## config.mk

```make
export PLATFORM = ihp-sg13g2
export DESIGN_NAME = or_unit_arbiter
export DESIGN_NICKNAME = d
export VERILOG_FILES = /design/src/rtl/or_unit_arbiter.sv
export SDC_FILE = /design/constraint.sdc
export NUM_CORES = 1
export LEC_CHECK = 0
export BUFFER_PORTS_ARGS = -buffer_cell sg13g2_buf_4
export CAP_MARGIN = 20
export CORE_MARGIN = 20
export CORE_UTILIZATION = 45
export CTS_BUF_LIST = sg13g2_buf_4 sg13g2_buf_8 sg13g2_buf_16
export CTS_CLUSTER_SIZE = 7
export DETAILED_ROUTE_END_ITERATION = 8
export PLACE_DENSITY = 0.8
export SYNTH_ARGS = -nofsm -noshare
export SYNTH_HDL_FRONTEND = slang
export SYNTH_SLANG_ARGS = --single-unit
```

## constraint.sdc

```tcl
create_clock -name clk -period 1.6 [get_ports clk]
set_input_delay 0.16 -clock clk [delete_from_list [all_inputs] [get_ports clk]]
set_output_delay 0.16 -clock clk [all_outputs]
set_load 0.01 [all_outputs]
```

## src/rtl/or_unit_arbiter.sv

```systemverilog
// or_unit_arbiter: round-robin arbiter that shares one WIDTH-bit OR datapath
// among NREQ requesters. One request is granted per cycle. Its a|b result and
// requester index go into a single-entry result register, which is drained
// through a valid/ready response channel. A drain and a new accept may happen
// in the same cycle, so the block sustains one result per cycle.
module or_unit_arbiter #(
    parameter int unsigned WIDTH = 8,
    parameter int unsigned NREQ  = 4,
    localparam int unsigned IDW  = $clog2(NREQ)
) (
    input  logic                  clk,
    input  logic                  rst,
    input  logic [NREQ-1:0]       req_valid,
    input  logic [NREQ*WIDTH-1:0] req_a,
    input  logic [NREQ*WIDTH-1:0] req_b,
    output logic [NREQ-1:0]       req_ready,
    output logic                  resp_valid,
    input  logic                  resp_ready,
    output logic [WIDTH-1:0]      resp_data,
    output logic [IDW-1:0]        resp_id,
    output logic [15:0]           txn_count,
    output logic                  busy
);

    localparam logic [IDW:0]   NreqExt = (IDW+1)'(NREQ);
    localparam logic [IDW-1:0] LastIdx = IDW'(NREQ - 1);

    // Architectural state
    logic             resp_valid_q, resp_valid_d;
    logic [WIDTH-1:0] resp_data_q,  resp_data_d;
    logic [IDW-1:0]   resp_id_q,    resp_id_d;
    logic [IDW-1:0]   ptr_q,        ptr_d;
    logic [15:0]      txn_count_q,  txn_count_d;

    // Arbitration signals
    logic             accept_ok;
    logic             grant_found;
    logic [IDW-1:0]   grant_idx;
    logic [NREQ-1:0]  grant_vec;
    logic             accept;
    logic [WIDTH-1:0] or_result;
    logic [IDW-1:0]   ptr_inc;

    // The result slot can take a new entry when empty or being drained now
    assign accept_ok = ~resp_valid_q | resp_ready;

    // Round-robin search: first valid requester at ptr, ptr+1, ... mod NREQ
    always_comb begin
        logic [IDW:0] cand;
        grant_found = 1'b0;
        grant_idx   = '0;
        cand        = '0;
        for (int k = 0; k < NREQ; k++) begin
            cand = {1'b0, ptr_q} + (IDW+1)'(k);
            if (cand >= NreqExt) begin
                cand = cand - NreqExt;
            end
            if (!grant_found && req_valid[cand[IDW-1:0]]) begin
                grant_found = 1'b1;
                grant_idx   = cand[IDW-1:0];
            end
        end
    end

    // One-hot grant; suppressed while in reset or while the slot is blocked
    always_comb begin
        grant_vec = '0;
        if (!rst && accept_ok && grant_found) begin
            grant_vec[grant_idx] = 1'b1;
        end
    end

    // A grant is only ever issued to a valid requester, so any grant is a transfer
    assign accept    = |grant_vec;
    assign req_ready = grant_vec;

    // Shared OR datapath fed by an AND-OR operand mux on the one-hot grant
    always_comb begin
        or_result = '0;
        for (int i = 0; i < NREQ; i++) begin
            or_result = or_result |
                ({WIDTH{grant_vec[i]}} & (req_a[i*WIDTH +: WIDTH] | req_b[i*WIDTH +: WIDTH]));
        end
    end

    // Pointer advances to the requester after the winner, wrapping at NREQ-1
    assign ptr_inc = (grant_idx == LastIdx) ? '0 : grant_idx + 1'b1;

    // Next-state logic for the result register, pointer and counter
    always_comb begin
        resp_valid_d = resp_valid_q;
        resp_data_d  = resp_data_q;
        resp_id_d    = resp_id_q;
        ptr_d        = ptr_q;
        txn_count_d  = txn_count_q;
        if (accept) begin
            resp_valid_d = 1'b1;
            resp_data_d  = or_result;
            resp_id_d    = grant_idx;
            ptr_d        = ptr_inc;
            if (txn_count_q != 16'hFFFF) begin
                txn_count_d = txn_count_q + 16'd1;
            end
        end else if (resp_valid_q && resp_ready) begin
            // Drained with nothing new: data and id keep their last values
            resp_valid_d = 1'b0;
        end
    end

    // State registers with asynchronous reset; a pending result is discarded
    always_ff @(posedge clk or posedge rst) begin
        if (rst) begin
            resp_valid_q <= 1'b0;
            resp_data_q  <= '0;
            resp_id_q    <= '0;
            ptr_q        <= '0;
            txn_count_q  <= '0;
        end else begin
            resp_valid_q <= resp_valid_d;
            resp_data_q  <= resp_data_d;
            resp_id_q    <= resp_id_d;
            ptr_q        <= ptr_d;
            txn_count_q  <= txn_count_d;
        end
    end

    // All response outputs come straight from registers
    assign resp_valid = resp_valid_q;
    assign resp_data  = resp_data_q;
    assign resp_id    = resp_id_q;
    assign txn_count  = txn_count_q;
    assign busy       = resp_valid_q;

endmodule

```

## ihp-sg13g2_excerpts/config.mk

```make
# Some lines of ihp-sg13g2/config.mk
# A value set with ?= is a default, which the design's own settings replace.
export DONT_USE_CELLS += \
sg13g2_lgcp_1 \
sg13g2_sighold \
sg13g2_slgcp_1 \
sg13g2_dfrbp_2
export CORE_MARGIN ?= 17.5
export PLACE_DENSITY ?= 0.65
export MIN_ROUTING_LAYER    ?= Metal2
export MAX_ROUTING_LAYER    ?= Metal5
```

## ihp-sg13g2_excerpts/tech.lef

```lef
# Some lines of ihp-sg13g2/lef/sg13g2_tech.lef
LAYER Metal2
  TYPE ROUTING ;
  DIRECTION VERTICAL ;
  PITCH 0.48 ;
  WIDTH 0.20 ;
END Metal2
LAYER Metal3
  TYPE ROUTING ;
  DIRECTION HORIZONTAL ;
  PITCH 0.42 ;
  WIDTH 0.20 ;
END Metal3
LAYER Metal4
  TYPE ROUTING ;
  DIRECTION VERTICAL ;
  PITCH 0.48 ;
  WIDTH 0.20 ;
END Metal4
LAYER Metal5
  TYPE ROUTING ;
  DIRECTION HORIZONTAL ;
  PITCH 0.42 ;
  WIDTH 0.20 ;
END Metal5
# Some lines of ihp-sg13g2/lef/sg13g2_stdcell.lef
SITE CoreSite
  CLASS CORE ;
  SIZE 0.48 BY 3.78 ;
END CoreSite
```

## ihp-sg13g2_excerpts/setRC.tcl

```tcl
# Some lines of ihp-sg13g2/setRC.tcl
# kohm/um and pF/um, for estimates until the routed wires are extracted.
set_layer_rc -layer Metal2 -resistance 2.53519E-03 -capacitance 1.69121E-04
set_layer_rc -layer Metal3 -resistance 1.54329E-03 -capacitance 1.82832E-04
set_layer_rc -layer Metal4 -resistance 6.31424E-04 -capacitance 1.66454E-04
set_layer_rc -layer Metal5 -resistance 6.84051E-04 -capacitance 8.57431E-05
set_wire_rc -signal -resistance 2.07259E-03 -capacitance 1.73072E-04
set_wire_rc -clock -resistance 2.48603E-03 -capacitance 1.44812E-04
```

## ihp-sg13g2_excerpts/cells.lib

```liberty
/* An excerpt, not the whole library; the values are those that the flow read. It holds, for a
   selection of cell families, the type with the most instances after synthesis (run 1). It also
   covers part of the worst setup path after synthesis (run 1). Some of that path's arcs have their
   delay table, with only the index points near the path's slews and loads. Of an arc's conditions,
   only those that set its delay on the path are kept. Further tables are examples, with their first
   few index points only. Other cells, attributes and tables are omitted. */
/* ihp-sg13g2/lib/sg13g2_stdcell_typ_1p20V_25C.lib */
library (sg13g2_stdcell_typ_1p20V_25C) {
  delay_model : table_lookup;
  capacitive_load_unit (1,pf);
  leakage_power_unit : "1pW";
  time_unit : "1ns";
  voltage_unit : "1V";
  input_threshold_pct_fall : 50;
  input_threshold_pct_rise : 50;
  nom_temperature : 25;
  nom_voltage : 1.2;
  output_threshold_pct_fall : 50;
  output_threshold_pct_rise : 50;
  slew_lower_threshold_pct_fall : 20;
  slew_lower_threshold_pct_rise : 20;
  slew_upper_threshold_pct_fall : 80;
  slew_upper_threshold_pct_rise : 80;
  operating_conditions (sg13g2_stdcell_typ_1p20V_25C) {
    process : 1;
    temperature : 25;
    voltage : 1.2;
  }
  lu_table_template (TIMING_DELAY_7x7ds1) {
    variable_1 : input_net_transition;
    variable_2 : total_output_net_capacitance;
  }
  power_lut_template (passive_POWER_7x1ds1) {
    variable_1 : input_transition_time;
  }
  cell (sg13g2_and4_2) {
    area : 16.3296;
    pin (X) {
      direction : "output";
      function : "(A*B*C*D)";
      max_capacitance : 0.6;
      timing () {
        related_pin : "B";
        timing_sense : positive_unate;
        timing_type : combinational;
        cell_rise (TIMING_DELAY_7x7ds1) {
          index_1 ("0.0966, 0.174, 0.3294");
          index_2 ("0.001, 0.0468, 0.078");
          values ( \
            "0.186775, 0.286222, 0.333966", \
            "0.213057, 0.31363, 0.361474", \
            "0.255704, 0.359395, 0.407489" \
          );
        }
      }
    }
    pin (A) {
      direction : "input";
      capacitance : 0.00237367;
      rise_capacitance : 0.00236495;
      fall_capacitance : 0.0023824;
    }
    pin (B) {
      direction : "input";
      capacitance : 0.00249258;
      rise_capacitance : 0.00253172;
      fall_capacitance : 0.00245345;
    }
    pin (C) {
      direction : "input";
      capacitance : 0.00249039;
      rise_capacitance : 0.00253879;
      fall_capacitance : 0.00244199;
    }
    pin (D) {
      direction : "input";
      capacitance : 0.0024971;
      rise_capacitance : 0.00255491;
      fall_capacitance : 0.00243929;
    }
  }
  cell (sg13g2_dfrbpq_1) {
    area : 48.9888;
    cell_leakage_power : 510.516;
    pin (Q) {
      direction : "output";
      function : "IQ";
      max_capacitance : 0.3;
    }
    pin (CLK) {
      direction : "input";
      capacitance : 0.00276968;
      rise_capacitance : 0.00296935;
      fall_capacitance : 0.00253673;
      internal_power () {
        rise_power (passive_POWER_7x1ds1) {
          index_1 ("0.0186, 0.0966, 0.174");
          values ( \
            "0.0110468, 0.0106605, 0.0106869" \
          );
        }
      }
    }
    pin (D) {
      direction : "input";
      capacitance : 0.00141962;
      rise_capacitance : 0.00140953;
      fall_capacitance : 0.00142972;
    }
    pin (RESET_B) {
      direction : "input";
      capacitance : 0.00508666;
      rise_capacitance : 0.00509659;
      fall_capacitance : 0.00507838;
    }
    ff (IQ,IQN) {
      clear : "RESET_B'";
      clocked_on : "CLK";
      next_state : "D";
    }
  }
  cell (sg13g2_mux2_1) {
    area : 18.144;
    pin (X) {
      direction : "output";
      function : "(!S*A0)+(S*A1)";
      max_capacitance : 0.3;
      timing () {
        related_pin : "S";
        timing_sense : negative_unate;
        timing_type : combinational;
        when : "(A0 * !A1)";
        cell_fall (TIMING_DELAY_7x7ds1) {
          index_1 ("0.0966, 0.174");
          index_2 ("0.001, 0.0234");
          values ( \
            "0.171992, 0.237997", \
            "0.193266, 0.259153" \
          );
        }
      }
    }
    pin (A0) {
      direction : "input";
      capacitance : 0.00278055;
      rise_capacitance : 0.00282301;
      fall_capacitance : 0.00273808;
    }
    pin (A1) {
      direction : "input";
      capacitance : 0.00288461;
      rise_capacitance : 0.0029269;
      fall_capacitance : 0.00284232;
    }
    pin (S) {
      direction : "input";
      capacitance : 0.00505031;
      rise_capacitance : 0.00509659;
      fall_capacitance : 0.00500403;
    }
  }
  cell (sg13g2_nand2_1) {
    area : 7.2576;
    cell_leakage_power : 81.2456;
    pin (Y) {
      direction : "output";
      function : "!(A*B)";
      max_capacitance : 0.3;
    }
    pin (A) {
      direction : "input";
      capacitance : 0.00288593;
      rise_capacitance : 0.00292764;
      fall_capacitance : 0.00284422;
    }
    pin (B) {
      direction : "input";
      capacitance : 0.00297812;
      rise_capacitance : 0.00309603;
      fall_capacitance : 0.0028602;
    }
  }
  cell (sg13g2_nand3_1) {
    area : 9.072;
    pin (Y) {
      direction : "output";
      function : "!(A*B*C)";
      max_capacitance : 0.3;
      timing () {
        related_pin : "C";
        timing_sense : negative_unate;
        timing_type : combinational;
        cell_fall (TIMING_DELAY_7x7ds1) {
          index_1 ("0.0186, 0.0966");
          index_2 ("0.001, 0.0234, 0.039");
          values ( \
            "0.0571511, 0.192513, 0.285443", \
            "0.0828929, 0.223763, 0.317191" \
          );
        }
      }
    }
    pin (A) {
      direction : "input";
      capacitance : 0.00287977;
      rise_capacitance : 0.00291574;
      fall_capacitance : 0.0028438;
    }
    pin (B) {
      direction : "input";
      capacitance : 0.00300949;
      rise_capacitance : 0.00311491;
      fall_capacitance : 0.00290407;
    }
    pin (C) {
      direction : "input";
      capacitance : 0.00297917;
      rise_capacitance : 0.00310025;
      fall_capacitance : 0.00285809;
    }
  }
  cell (sg13g2_nor2_1) {
    area : 7.2576;
    cell_leakage_power : 82.9235;
    pin (Y) {
      direction : "output";
      function : "!(A+B)";
      max_capacitance : 0.3;
    }
    pin (A) {
      direction : "input";
      capacitance : 0.00304068;
      rise_capacitance : 0.00301218;
      fall_capacitance : 0.00306918;
    }
    pin (B) {
      direction : "input";
      capacitance : 0.00291906;
      rise_capacitance : 0.00299277;
      fall_capacitance : 0.00284534;
    }
  }
  cell (sg13g2_nor3_2) {
    area : 16.3296;
    pin (Y) {
      direction : "output";
      function : "!(A+B+C)";
      max_capacitance : 0.6;
      timing () {
        related_pin : "B";
        timing_sense : negative_unate;
        timing_type : combinational;
        cell_rise (TIMING_DELAY_7x7ds1) {
          index_1 ("0.0186, 0.0966, 0.174, 0.3294");
          index_2 ("0.001, 0.0468");
          values ( \
            "0.0646975, 0.269395", \
            "0.0892436, 0.298488", \
            "0.103805, 0.324675", \
            "0.121817, 0.374676" \
          );
        }
      }
    }
    pin (A) {
      direction : "input";
      capacitance : 0.00575969;
      rise_capacitance : 0.00569391;
      fall_capacitance : 0.00582547;
    }
    pin (B) {
      direction : "input";
      capacitance : 0.0057518;
      rise_capacitance : 0.00575015;
      fall_capacitance : 0.00575344;
    }
    pin (C) {
      direction : "input";
      capacitance : 0.00557185;
      rise_capacitance : 0.00574315;
      fall_capacitance : 0.00540054;
    }
  }
}
```

# Word-level counts from Yosys, hierarchy flattened
# Index checks and enable logic that the tools add are counted.
# op_classes
addsub,9
multipliers,0
div_mod_pow,0
order_cmp,10
n_eq_ne,2
shifts,0
mux,26
bitwise,13
n_reduce_logical,14
# op_table
op,n
OR 8 bit,7
AND 8 bit,4
two-way mux 2 bit,9
"adder 16 x 1 -> 16 bit, second input constant",1
"!= test 16 bit, second input constant",1
"< comparator 2 x 3 -> 1 bit, second input constant",5
two-way mux 1 bit,11
"greater-or-equal comparator 3 bit, second input constant",3
binary-select mux 1 bit (select 2 bit),4
"subtractor 2 x 1 -> 2 bit, second input constant",4
logical AND 1 bit,7
"adder 2 x 2 -> 3 bit, second input constant",2
logical NOT 1 bit,4
two-way mux 4 bit,1
OR reduction 4 bit,1
"adder 2 x 1 -> 3 bit, second input constant",1
"greater-or-equal comparator 2 x 3 -> 1 bit, second input constant",1
"adder 2 x 1 -> 2 bit, second input constant",1
demux 1 bit (select 2 bit),1
"equality test 2 bit, second input constant",1
"greater-or-equal comparator 2 x 1 -> 1 bit, second input constant",1
AND reduction 2 bit,1
nonzero test 2 bit,1
NOT 1 bit,1
OR 1 bit,1
# word_totals
regBits,29
latch_bits,0
ramBits,0
mem_bits_ro,0
elab_cells,79
n_memories,0

# Logic depth before layout (Yosys ltp)
# Gate-level depths: netlist (run 1).
# depth
ltp_word,23
depth_mapped,7

# Least setup slack after synthesis (run 1)
# OpenSTA, ideal clock, no wires.
# synth_path
path_type,register to register
start,"register txn_count_q[1], in the netlist txn_count[1]"
end,"register txn_count_q[14], in the netlist txn_count[14]"
arrival_ns,1.065
setup_slack_ns,0.413
path_stages_with_launch,6
synth_period_minus_slack_ns,1.187
cell_sequence,dfrbpq_1 > and4_2 > nand3_1 > nor3_2 > nor2b_1 > mux2_1
# synth_via
elab_chain_cells,2
# synth_lines
element,line_no,text
start: declaration,33,"logic [15:0] txn_count_q, txn_count_d;"
start signal: assignment,123,txn_count_q <= txn_count_d;
branches (longest 2 deep; another with adder 16 x 1 -> 16 bit),n/a,
# Several ways; the timed one is not identified.
# A chain may end at the register's enable or synchronous reset.

# Final worst setup path (run 1)
# layout_path
start,register ptr_q[0]
end,output port req_ready[3]
# layout_via
elab_chain_cells,19
# layout_lines
element,line_no,text
start: declaration,32,"logic [IDW-1:0] ptr_q, ptr_d;"
start signal: assignment,122,ptr_q <= ptr_d;
branches (longest 18 deep; another with adder 2 x 1 -> 3 bit),n/a,
two-way mux 4 bit *,68,if (!rst && accept_ok && grant_found) begin
end: declaration,16,"output logic [NREQ-1:0] req_ready,"
# Mark *: on every way between the ends. The select of a mux whose other input is x is not followed.

# Cells and area after synthesis (run 1), for the excerpt's cell types
# synth_cells_by_type
lib_cell,n,total_area_um2
nor2_1,36,261.3
dfrbpq_1,29,1420.7
nand2_1,16,116.1
nand3_1,5,45.4
mux2_1,3,54.4
nor3_2,2,32.7
and4_2,1,16.3
types not in the excerpt (21),79,1026.9
all cells,171,2973.8

# Worst setup path after synthesis (run 1), arc by arc
# OpenSTA, ideal clock, no wires.
# synth_path_start
path_type,register to register
launch_clock_arrival_ns,0.0000
# synth_path_arcs
lib_cell,pins,edge_in_out,in_slew_ns,load_pF,arc_delay_ns
dfrbpq_1,CLK -> Q,rise -> rise,0.0000,0.0244,0.2153
and4_2,B -> X,rise -> rise,0.1072,0.0145,0.2196
nand3_1,C -> Y,rise -> fall,0.0653,0.0115,0.1376
nor3_2,B -> Y,fall -> rise,0.1273,0.0147,0.1592
nor2b_1,B_N -> Y,rise -> rise,0.1416,0.0080,0.1588
mux2_1,S -> X,rise -> fall,0.1019,0.0014,0.1747
# synth_path_end
arrival_ns,1.0652
required_time_ns,1.4780
setup_slack_ns,0.4128

==> impl_summary.txt, run 1 <==
----------------------------------------------------
[Timing]
  Final worst-path setup slack ... 0.1873 ns
  Pins over their fanout limit ... 0
  Clock Skews ... 0.004110 ns
  Total negative slack ... 0 ns
  Final critical delay including setup and external delays ... 1.413 ns
  Worst rel slew slack ... 87.75%
  Number of pins exceeding their max-slew limit in the final report ... 0
  Final worst-path cycle share ... 88.30%
  Unrepaired setup endpoints after global routing ... no
  Setup violation total in the final timing report ... 0
  Worst hold margin ... 0.1840 ns
  Highest attainable clock frequency ... 707.8 MHz
  Number of hold-slack violations in the final timing report ... 0
  Pin slew with the least headroom to its limit ... 0.3071 ns

[Yosys]
  Cell with the most instances after synthesis ... sg13g2_nor2_1
  Cell types with the largest area share after synthesis ... sg13g2_dfrbpq_1, sg13g2_mux4_1, sg13g2_nor2_1, sg13g2_xnor2_1, sg13g2_o21ai_1
  Synth warn ... 1
  Synthesized cell area ... 2974 um2
  Area share of the largest cell type after synthesis ... 47.77%
  Portion of the post-synthesis area used by sequential elements ... 47.77%
  Flip-flop and latch count after synthesis ... 29
  Post-Synthesis Net Count ... 242
  Cell accounting for the most synthesized area ... sg13g2_dfrbpq_1
  Flip-flop cell with the highest count after synthesis ... sg13g2_dfrbpq_1
  Leading cell types by count after synthesis ... sg13g2_nor2_1, sg13g2_dfrbpq_1, sg13g2_nand2_1
  Yosys cell types ... 28
  Synthesized instance count ... 171
  Synthesized area divided by synthesized cell count ... 17.39 um2

[Critical path]
  Standard cell with the maximum stage delay on the critical path ... sg13g2_o21ai_1
  Arrival time reported for the critical path endpoint ... 1.25 ns
  Cell breakdown of the critical path ... inv_1 -> a221oi_1 -> o21ai_1 -> buf_1 -> nor3_1 -> buf_4
  Flop2flop setup slack ... 0.30 ns
  Largest delay share family, worst path ... buffers and inverters
  Cell depth of the worst flop-to-flop path ... 7
  RR Startpoint ... ptr_q[1]
  Critical path's largest stage delay ... 0.21 ns
  Endpoint type of the worst setup path ... output port
  Startpoint class of the critical path ... flip-flop
  Required time of the critical path ... 1.44 ns
  CP Buf/Inv Count ... 3
  Max FO, Critical Path ... 6
  Endpoint of the lowest-slack register-to-register path ... resp_data[1]
  Setup CP Type ... flip-flop to output port

[Power and ir drop]
  Power Dens Cells ... 539.7 nW/um2
  Power after layout ... 2.520 mW
  Max IR drop VDD ... 2.142 mV
  Leakage power summed over all cells ... 132.2 nW

[Placement]
  Post-placement worst setup slack ... 0.2456 ns
  Number of buffers added on ports ... 102
  Total half-perimeter wirelength after legalization and detailed placement ... 6.831 mm
  Post-placement cell area ... 4523 um2
  Number of cells in the design after placement ... 280
  Routability-driven placement congestion ratio ... 0.6236

[Finish]
  Fill cell instance count of the final layout ... 272
  Nets ... 362
  Ant diodes ... 0
  Util after Layout ... 76.15%
  Cell area after layout ... 4670 um2
  Area overhead of the layout relative to synthesis ... 57.05%
  Number of standard cells in the layout, taps in and fillers out ... 292
  Share of final-layout standard cells stronger than drive strength 1 ... 39.73%

[Detailed routing]
  Drt via density ... 5.058
  Wire length on Metal2 ... 3.634 mm
  Metal4 wire length ... 41 um
  Post-detailed-routing wire length ... 7.613 mm
  Initial drt markers ... 64
  Metal3 routed WL ... 3.938 mm
  Number of nets with antenna violations after detailed routing ... 0
  Average wire per cell in the routed design ... 26.07 um
  Detailed-route DRC error count ... 0
  Vias after detailed routing ... 1,477
  Number of optimization iterations in the first detailed-route pass ... 4

[GRT]
  Final global-route overflow total ... 0
  Peak-usage layer in the global routing report ... Metal2
  Vias in the first global route ... 1,684
  First-pass GRT wire length ... 11.52 mm
  Overall Global Routing Usage ... 7.422%
  Pin count of the biggest net entering global routing ... 9
  Metal2 layer usage reported by global route ... 16.33%
  Routing usage on Metal3 ... 13.61%
  Grt Metal4 use ... 0%
  Antenna violations before repair ... 0

[Clock network]
  Post-cts hold buffer count ... 0
  Number of clock sinks ... 29
  Number of buffers created by CTS ... 9
  PostCTS Resize Cnt ... 0
  Clock slew at reported path FFs ... 0.04 ns
  Clock root buffer master ... sg13g2_buf_4
  Clock network latency to the later pin of the worst-skew pair ... 0.21 ns
  Setup bufs post-CTS ... 0
  H-tree level count ... 3
  Clock Tree Buf Depth ... 2
  CTS tree ... built

[Die]
  Die area ... 14,710 um2
  Die Span Y ... 121.3 um
  Starting Density ... 48.49%
  Die Wd ... 121.3 um
  Tap Count ... 0
  IO Pins ... 103
  Core Region ... 6133 um2
  Num rows ... 20

[Worst hold path]
  Hold-critical path endpoint ... busy
  Origin of the worst min-delay path ... rst
  Number of cells on the worst hold path ... 3
  Worst Hold Class ... primary input to flip-flop

[Job]
  Number of max-cap violations ... 0

[Outcome]
  Status ... completed

----------------------------------------------------
## flip-flops by register name, indices dropped and copies added, names as in the netlist
name / count
txn_count: 16
resp_id: 2
busy: 1
resp_data: 8
ptr_q: 2
## worst reg2reg max path: stages, from the launching register on
cell	delay, ns
sg13g2_dfrbpq_1	0.22
sg13g2_a21o_1	0.12
sg13g2_a21oi_1	0.06
sg13g2_o21ai_1	0.22
sg13g2_buf_8	0.16
sg13g2_buf_8	0.09
sg13g2_mux4_1	0.21
sg13g2_o21ai_1	0.09
## power by group
group	internal (mW)	switching [mW]
clock network	0.211	0.163
registers	1.23	0.120
logic	0.510	0.288
## final cells by class
type	count	area, um2	area share, %
repair buffers	116	1615	34.58
inverters	6	32.66	0.6993
multi-input cells	129	1455	31.16
clock buffers	9	130.6	2.797
flip-flops and latches	29	1421	30.42
clock inverters	3	16.33	0.3497
## kinds of logic (layout without fill, tap and decap cells)
| family | Yosys count | count (layout) | synth area share [%] |
|---|---|---|---|
| buf+inv | 13 | 134 | 3.295 |
| xor+xnor | 11 | 11 | 5.369 |
| mux | 11 | 11 | 12.08 |
| simple gates | 86 | 86 | 24.47 |
| flops | 29 | 29 | 47.77 |
| compound gates | 21 | 21 | 7.015 |
## worst max-delay path by stage
stage	from	end	slack, ns	depth (start not counted)
finish	ptr_q[0]	req_ready[3]	0.19	6
global route	ptr_q[0]	req_ready[3]	0.07	6
CTS	ptr_q[0]	req_ready[3]	0.17	6
detailed placement	req_valid[1]	resp_data[1]	0.25	7
global placement	req_valid[1]	resp_data[2]	0.24	7
floorplan	txn_count[1]	txn_count[14]	0.41	5
## placed cells by master (no fill, tap or decap), drive strengths merged, types with 6 or more instances in the layout
master and n:
buf 125, o21ai 13, mux4 8, nor2 36, dfrbpq 29, nand4 6, nand2 16, xnor2 9
inv 9, nor3 6, nor2b 6
## routing by layer
| layer | part of all wire [%] | vias up |
|---|---|---|
| Metal3 | 52 | 14 |
| Metal2 | 48 | 598 |
| Metal4 | 0.54 | 0 |
| Metal5 | 0 | - |
| Metal1 | - | 865 |
(Power assumes the default switching activity.)
==> run 2: changes to the inputs <==
==> config.mk (replaced) <==
export PLATFORM = ihp-sg13g2
export DESIGN_NAME = or_unit_arbiter
export DESIGN_NICKNAME = d
export VERILOG_FILES = /design/src/rtl/or_unit_arbiter.sv
export SDC_FILE = /design/constraint.sdc
export NUM_CORES = 1
export LEC_CHECK = 0
export CAP_MARGIN = 20
export CORE_MARGIN = 20
export CORE_UTILIZATION = 40
export CTS_BUF_LIST = sg13g2_buf_4 sg13g2_buf_8 sg13g2_buf_16
export CTS_CLUSTER_SIZE = 7
export DETAILED_ROUTE_END_ITERATION = 8
export DONT_BUFFER_PORTS = 1
export SYNTH_ARGS = -nofsm -noshare
export SYNTH_HDL_FRONTEND = slang
export SYNTH_SLANG_ARGS = --single-unit
==> impl_summary.txt, run 2 (synthesis results as in run 1) <==
----------------------------------------------------
[Finish]
  Nets ... 260 (-28%)
  Area overhead of the layout relative to synthesis ... 6.955%
  Number of flip-flops under the largest register name ... 16 (unchanged)
  Area occupied by registers ... 1421 um2 (unchanged)
  Ant diodes ... 0 (unchanged)
  Top library cells by usage in the layout, fill and taps aside ... sg13g2_nor2_1, sg13g2_dfrbpq_1, sg13g2_nand2_1, sg13g2_o21ai_1, sg13g2_buf_1
  Area of the multi-input gates ... 1462 um2 (+0.50%)
  Util after Layout ... 44.52% (-32 points)
  Share of final-layout standard cells stronger than drive strength 1 ... 7.368% (-32 points)
  Fill cell instance count of the final layout ... 417 (+53%)
  Most common library cell in the layout ignoring fill and taps ... sg13g2_nor2_1

[Critical path]
  Critical Path Source ... busy
  Critical path's largest stage delay ... 0.23 ns (+0.02 ns)
  Setup CP Type ... flip-flop to output port
  RR Startpoint ... txn_count[1]
  CP Capture Point ... req_ready[1]
  Largest delay share family, worst path ... simple AND/OR/NAND/NOR gates
  Arrival time reported for the critical path endpoint ... 1.27 ns (+0.02 ns)
  Flop2flop setup slack ... 0.28 ns (-0.02 ns)
  Max FO, Critical Path ... 8 (+2)
  Endpoint type of the worst setup path ... output port
  Endpoint of the lowest-slack register-to-register path ... txn_count[14]
  Cell breakdown of the critical path ... nor2b_1 -> or3_1 -> buf_1 -> nor2_1 -> and2_1
  Startpoint class of the critical path ... flip-flop
  CP Buf/Inv Count ... 1 (-2)
  Required time of the critical path ... 1.44 ns (about the same)
  Cell depth of the worst flop-to-flop path ... 5 (-2)
  Standard cell with the maximum stage delay on the critical path ... sg13g2_dfrbpq_1
  Critical Path Stages ... 5 (-1)

[Placement]
  Routability-driven placement congestion ratio ... 0.6870 (+10%)
  Number of buffers added on ports ... 0 (-100%)
  Total half-perimeter wirelength after legalization and detailed placement ... 5.556 mm (-19%)

[Timing]
  Final worst-path cycle share ... 89.40% (+1.1 points)
  Clock Skews ... 0.005593 ns (+0.001483 ns)
  Pins over their fanout limit ... 0 (unchanged)
  Final critical delay including setup and external delays ... 1.430 ns (+0.01763 ns)
  Pin slew with the least headroom to its limit ... 0.2775 ns (-0.02959 ns)
  Highest attainable clock frequency ... 699.1 MHz (-1.2%)
  Number of pins exceeding their max-slew limit in the final report ... 0 (unchanged)
  Worst rel slew slack ... 88.93% (+1.2 points)
  Setup violation total in the final timing report ... 0 (unchanged)
  Number of hold-slack violations in the final timing report ... 0 (unchanged)
  Total negative slack ... 0 ns (unchanged)

[Outcome]
  Status ... completed

[GRT]
  Final global-route overflow total ... 0 (unchanged)
  Overall Global Routing Usage ... 5.953% (-1.5 points)
  Pin count of the biggest net entering global routing ... 9 (unchanged)
  Vias in the first global route ... 1,374 (-18%)
  First-pass GRT wire length ... 9.921 mm (-14%)
  Antenna violations before repair ... 0 (unchanged)

[Worst hold path]
  Worst Hold Class ... primary input to flip-flop

[Clock network]
  Clock slew at reported path FFs ... 0.04 ns (about the same)
  CTS tree ... built
  Number of buffers created by CTS ... 9 (unchanged)
  Clock Tree Buf Depth ... 2 (unchanged)
  Clock root buffer master ... sg13g2_buf_4
  Clock network latency to the later pin of the worst-skew pair ... 0.22 ns (about the same)
  Post-cts hold buffer count ... 0 (unchanged)
  H-tree level count ... 3 (unchanged)
  Number of clock sinks ... 29 (unchanged)

[Die]
  Starting Density ... 41.62% (-6.9 points)
  Tap Count ... 0 (unchanged)
  IO Pins ... 103 (unchanged)
  Core Region ... 7145 um2 (+17%)
  Die Span Y ... 126.2 um (+4.1%)
  Num rows ... 22 (+10%)
  Die Wd ... 126.2 um (+4.1%)
  Die area ... 15,930 um2 (+8.3%)

[Job]
  Number of max-cap violations ... 0 (unchanged)

[Detailed routing]
  Average wire per cell in the routed design ... 34.22 um (+31%)
  Initial drt markers ... 65 (+1.6%)
  Number of nets with antenna violations after detailed routing ... 0 (unchanged)
  Detailed-route DRC error count ... 0 (unchanged)
  Vias after detailed routing ... 1,242 (-16%)
  Drt via density ... 6.537 (+29%)
  Post-detailed-routing wire length ... 6.502 mm (-15%)
  Number of optimization iterations in the first detailed-route pass ... 4 (unchanged)

[Power and ir drop]
  Proportion of power drawn by combinational gates ... 20.0% (-12 points)
  Sequential cell fraction of total power ... 62.9% (+9.4 points)
  Max IR drop VDD ... 3.423 mV (+60%)
  Power Dens Cells ... 702.1 nW/um2 (+30%)
  Fraction of power spent switching nets ... 23.96% (+1.3 points)
  Part of the power in the clock network ... 17.2% (+2.4 points)
  Leakage power summed over all cells ... 262.5 nW (+99%)
  Internal power ... 1.698 mW (-13%)
  Net switching power ... 535.1 uW (-6.5%)

----------------------------------------------------
==> run 2: changes by cell type in the layout (fill, tap and decap cells not counted), sizes merged <==
cell,delta
buf,-102
==> run 2: layout make-up <==
type | instances | share of cell area, %
clock buffer | 9 | 4.107
clock inverter | 3 | 0.5134
inverter | 6 | 1.027
multi-input combinational | 129 | 45.98
sequential | 29 | 44.67
timing repair buffer | 14 | 3.708
==> run 2: how the worst min path moves through the flow <==
stage                  start  endpoint  slack (ns)  depth (start not counted)
finish                   rst      busy        0.09                          2
global placement    ptr_q[1]  ptr_q[1]        0.30                          2
detailed placement       rst      busy        0.32                          2
CTS                      rst      busy        0.08                          2
global route             rst      busy        0.08                          2
floorplan           ptr_q[1]  ptr_q[1]        0.28                          2
==> run 2: stage by stage <==
stage	std cells	power, mW	worst slack [ns]	hold WS [ns]	cell area (um2)
floorplan	171	1.735	0.4128	0.2824	2974
global placement	177	1.838	0.2962	0.2971	3019
detailed placement	177	1.864	0.2678	0.3180	3019
CTS	189	2.258	0.04975	0.07957	3166
global route	190	2.348	-0.0004996	0.07602	3181
finish	190	2.233	0.1696	0.08774	3181
==> run 2: power groups by stage <==
stage	sequential, mW	combinational [mW]	clock, mW
finish	1.40	0.446	0.384
global route	1.43	0.490	0.426
CTS	1.41	0.444	0.400
detailed placement	1.42	0.442	0
global placement	1.41	0.424	0
floorplan	1.36	0.379	0
==> run 2: timing repair <==
item                       CTS  global route
resized for setup            0             1
setup buffers                0             1
setup endpoints to repair    0             3
==> run 2: per-layer routing <==
layer	part of all wire, %	vias up	global-route usage, %	wire length (um)
Metal1	-	658	-	-
Metal2	46	569	13.40	2970
Metal3	54	15	10.71	3481
Metal4	0.75	0	0	49
Metal5	0	-	0	0
==> run 3: changes to the inputs <==
==> constraint.sdc (replaced) <==
create_clock -name clk -period 1.35 [get_ports clk]
set_input_delay 0.135 -clock clk [delete_from_list [all_inputs] [get_ports clk]]
set_output_delay 0.135 -clock clk [all_outputs]
set_load 0.01 [all_outputs]
==> impl_summary.txt, run 3 (synthesis results as in run 1) <==
----------------------------------------------------
[Outcome]
  Status ... completed

[Clock network]
  Number of clock sinks ... 29 (unchanged)
  Clock Tree Buf Depth ... 2 (unchanged)
  CTS tree ... built
  Clock slew at reported path FFs ... 0.04 ns (about the same)
  Number of buffers created by CTS ... 9 (unchanged)
  Clock network latency to the later pin of the worst-skew pair ... 0.22 ns (about the same)
  H-tree level count ... 3 (unchanged)
  Clock root buffer master ... sg13g2_buf_4

[Detailed routing]
  Drt via density ... 6.422 (-1.8%)
  Metal4 wire length ... 120 um (+140%)
  Post-detailed-routing wire length ... 6.777 mm (+4.2%)
  Metal3 routed WL ... 3.588 mm (+3.1%)
  Wire length on Metal2 ... 3.052 mm (+2.8%)
  Number of optimization iterations in the first detailed-route pass ... 5 (+1)
  Number of nets with antenna violations after detailed routing ... 0 (unchanged)
  Average wire per cell in the routed design ... 33.22 um (-2.9%)
  Vias after detailed routing ... 1,310 (+5.5%)
  Detailed-route DRC error count ... 0 (unchanged)
  Initial drt markers ... 60 (-7.7%)

[Timing]
  Number of pins exceeding their max-slew limit in the final report ... 0 (unchanged)
  Pins over their fanout limit ... 0 (unchanged)
  Highest attainable clock frequency ... 793.0 MHz
  Pin slew with the least headroom to its limit ... 0.2831 ns (+0.005503 ns)
  Clock Skews ... 0.004280 ns (-0.001313 ns)
  Final critical delay including setup and external delays ... 1.261 ns
  Setup violation total in the final timing report ... 0 (unchanged)
  Number of hold-slack violations in the final timing report ... 0 (unchanged)
  Final worst-path cycle share ... 93.41%
  Worst rel slew slack ... 88.71% (-0.22 points)

[GRT]
  Pin count of the biggest net entering global routing ... 9 (unchanged)
  Final global-route overflow total ... 0 (unchanged)
  Antenna violations before repair ... 0 (unchanged)
  Vias in the first global route ... 1,471 (+7.1%)
  First-pass GRT wire length ... 10.43 mm (+5.1%)
  Overall Global Routing Usage ... 6.302% (+0.35 points)

[Worst hold path]
  Worst Hold Class ... primary input to flip-flop
  Origin of the worst min-delay path ... rst

[Die]
  Die area ... 15,930 um2 (unchanged)
  Starting Density ... 41.62% (unchanged)
  Die Wd ... 126.2 um (unchanged)
  IO Pins ... 103 (unchanged)
  Core Region ... 7145 um2 (unchanged)
  Tap Count ... 0 (unchanged)
  Die Span Y ... 126.2 um (unchanged)
  Num rows ... 22 (unchanged)

[Critical path]
  CP Buf/Inv Count ... 3 (+2)
  Standard cell with the maximum stage delay on the critical path ... sg13g2_dfrbpq_2
  Critical path's largest stage delay ... 0.20 ns (-0.03 ns)
  Endpoint type of the worst setup path ... output port
  Largest delay share family, worst path ... compound AO/OA/AOI/OAI gates
  Arrival time reported for the critical path endpoint ... 1.13 ns (-0.14 ns)
  Critical Path Source ... ptr_q[1]
  Setup CP Type ... flip-flop to output port
  Cell breakdown of the critical path ... a21o_1 -> a21oi_1 -> o21ai_1 -> buf_2 -> buf_8 -> buf_1 -> nor2b_2
  RR Startpoint ... ptr_q[1]
  Max FO, Critical Path ... 4 (-4)
  Required time of the critical path ... 1.22 ns (-0.22 ns)
  Startpoint class of the critical path ... flip-flop

[Finish]
  Fill cell instance count of the final layout ... 428 (+2.6%)
  Number of standard cells in the layout, taps in and fillers out ... 204 (+7.4%)
  Util after Layout ... 46.78% (+2.3 points)
  Ant diodes ... 0 (unchanged)
  Number of flip-flops under the largest register name ... 16 (unchanged)
  Top library cells by usage in the layout, fill and taps aside ... sg13g2_nor2_1, sg13g2_dfrbpq_1, sg13g2_buf_1, sg13g2_nand2_1, sg13g2_o21ai_1
  Area overhead of the layout relative to synthesis ... 12.39%
  Share of final-layout standard cells stronger than drive strength 1 ... 14.71% (+7.3 points)
  Most common library cell in the layout ignoring fill and taps ... sg13g2_nor2_1
  Nets ... 274 (+5.4%)

[Power and ir drop]
  Leakage power summed over all cells ... 251.6 nW (-4.1%)
  Power Dens Cells ... 823.7 nW/um2 (+17%)
  Max IR drop VDD ... 5.382 mV (+57%)

[Job]
  Number of max-cap violations ... 0 (unchanged)

[Placement]
  Number of buffers added on ports ... 0 (unchanged)
  Number of cells in the design after placement ... 187 (+5.6%)
  Routability-driven placement congestion ratio ... 0.6903 (+0.48%)
  Total half-perimeter wirelength after legalization and detailed placement ... 5.812 mm (+4.6%)

----------------------------------------------------
==> run 3: routing by layer <==
layer	track usage, %	vias to the layer above	part of all wire (%)
Metal4	0	2	1.8
Metal1	-	690	-
Metal3	10.96	23	53
Metal2	14.69	595	45
Metal5	0	-	0.24
==> run 3: timing repair <==
item / in CTS / in global routing
resized for setup: 1 / 12
pin swaps: 2 / 3
hold buffers: 0 / 0
setup buffers: 4 / 1
endpoints found under the hold margin: 0 / 0
setup endpoints to repair: 4 / 13
==> run 3: final cells by class <==
type,count,area [um2],share of cell area (%)
Clock buffer,9,130.6,3.909
Sequential cell,29,1424,42.62
Timing Repair Buffer,28,254.0,7.600
Clock inverter,3,16.33,0.4886
Multi-Input combinational cell,129,1484,44.41
Inverter,6,32.66,0.9772
==> run 3: final timing paths <==
kind / end / slack, ns / cells after the start
max: req_ready[0] / 0.09 / 7
min: busy / 0.06 / 2
min in group asynchronous: ptr_q[0] / 0.19 / 1
max in group asynchronous: txn_count[11] / 0.75 / 3
min reg2reg: ptr_q[1] / 0.30 / 2
max reg2reg: resp_data[5] / 0.10 / 8
==> run 3: stage by stage <==
| stage | power [mW] | hold WS [ns] | TNS [ns] | cell area, um2 | worst slack, ns |
|---|---|---|---|---|---|
| 2_1_floorplan | 2.056 | 0.2817 | 0 | 2974 | 0.1628 |
| 3_3_place_gp | 2.213 | 0.2854 | 0 | 3097 | 0.1174 |
| 3_5_place_dp | 2.242 | 0.2876 | 0 | 3097 | 0.04744 |
| 4_1_cts | 2.750 | 0.04857 | 0 | 3293 | 0.01828 |
| 5_1_grt | 2.900 | 0.03967 | -0.0007975 | 3342 | -0.0007975 |
| 6_report | 2.753 | 0.06161 | 0 | 3342 | 0.08895 |
==> run 3: power by group <==
| group | internal, mW | total, mW | switching, mW |
|---|---|---|---|
| Combinational | 0.375 | 0.678 | 0.303 |
| Sequential | 1.46 | 1.62 | 0.155 |
| Clock | 0.250 | 0.459 | 0.209 |
==> run 3: worst register-to-register path, stage delays in order (launching register included) <==
cell	delay [ns]
sg13g2_dfrbpq_2	0.20
sg13g2_a21o_1	0.12
sg13g2_a21oi_1	0.08
sg13g2_o21ai_1	0.10
sg13g2_buf_2	0.11
sg13g2_buf_2	0.10
sg13g2_buf_2	0.10
sg13g2_mux4_1	0.22
sg13g2_o21ai_1	0.09
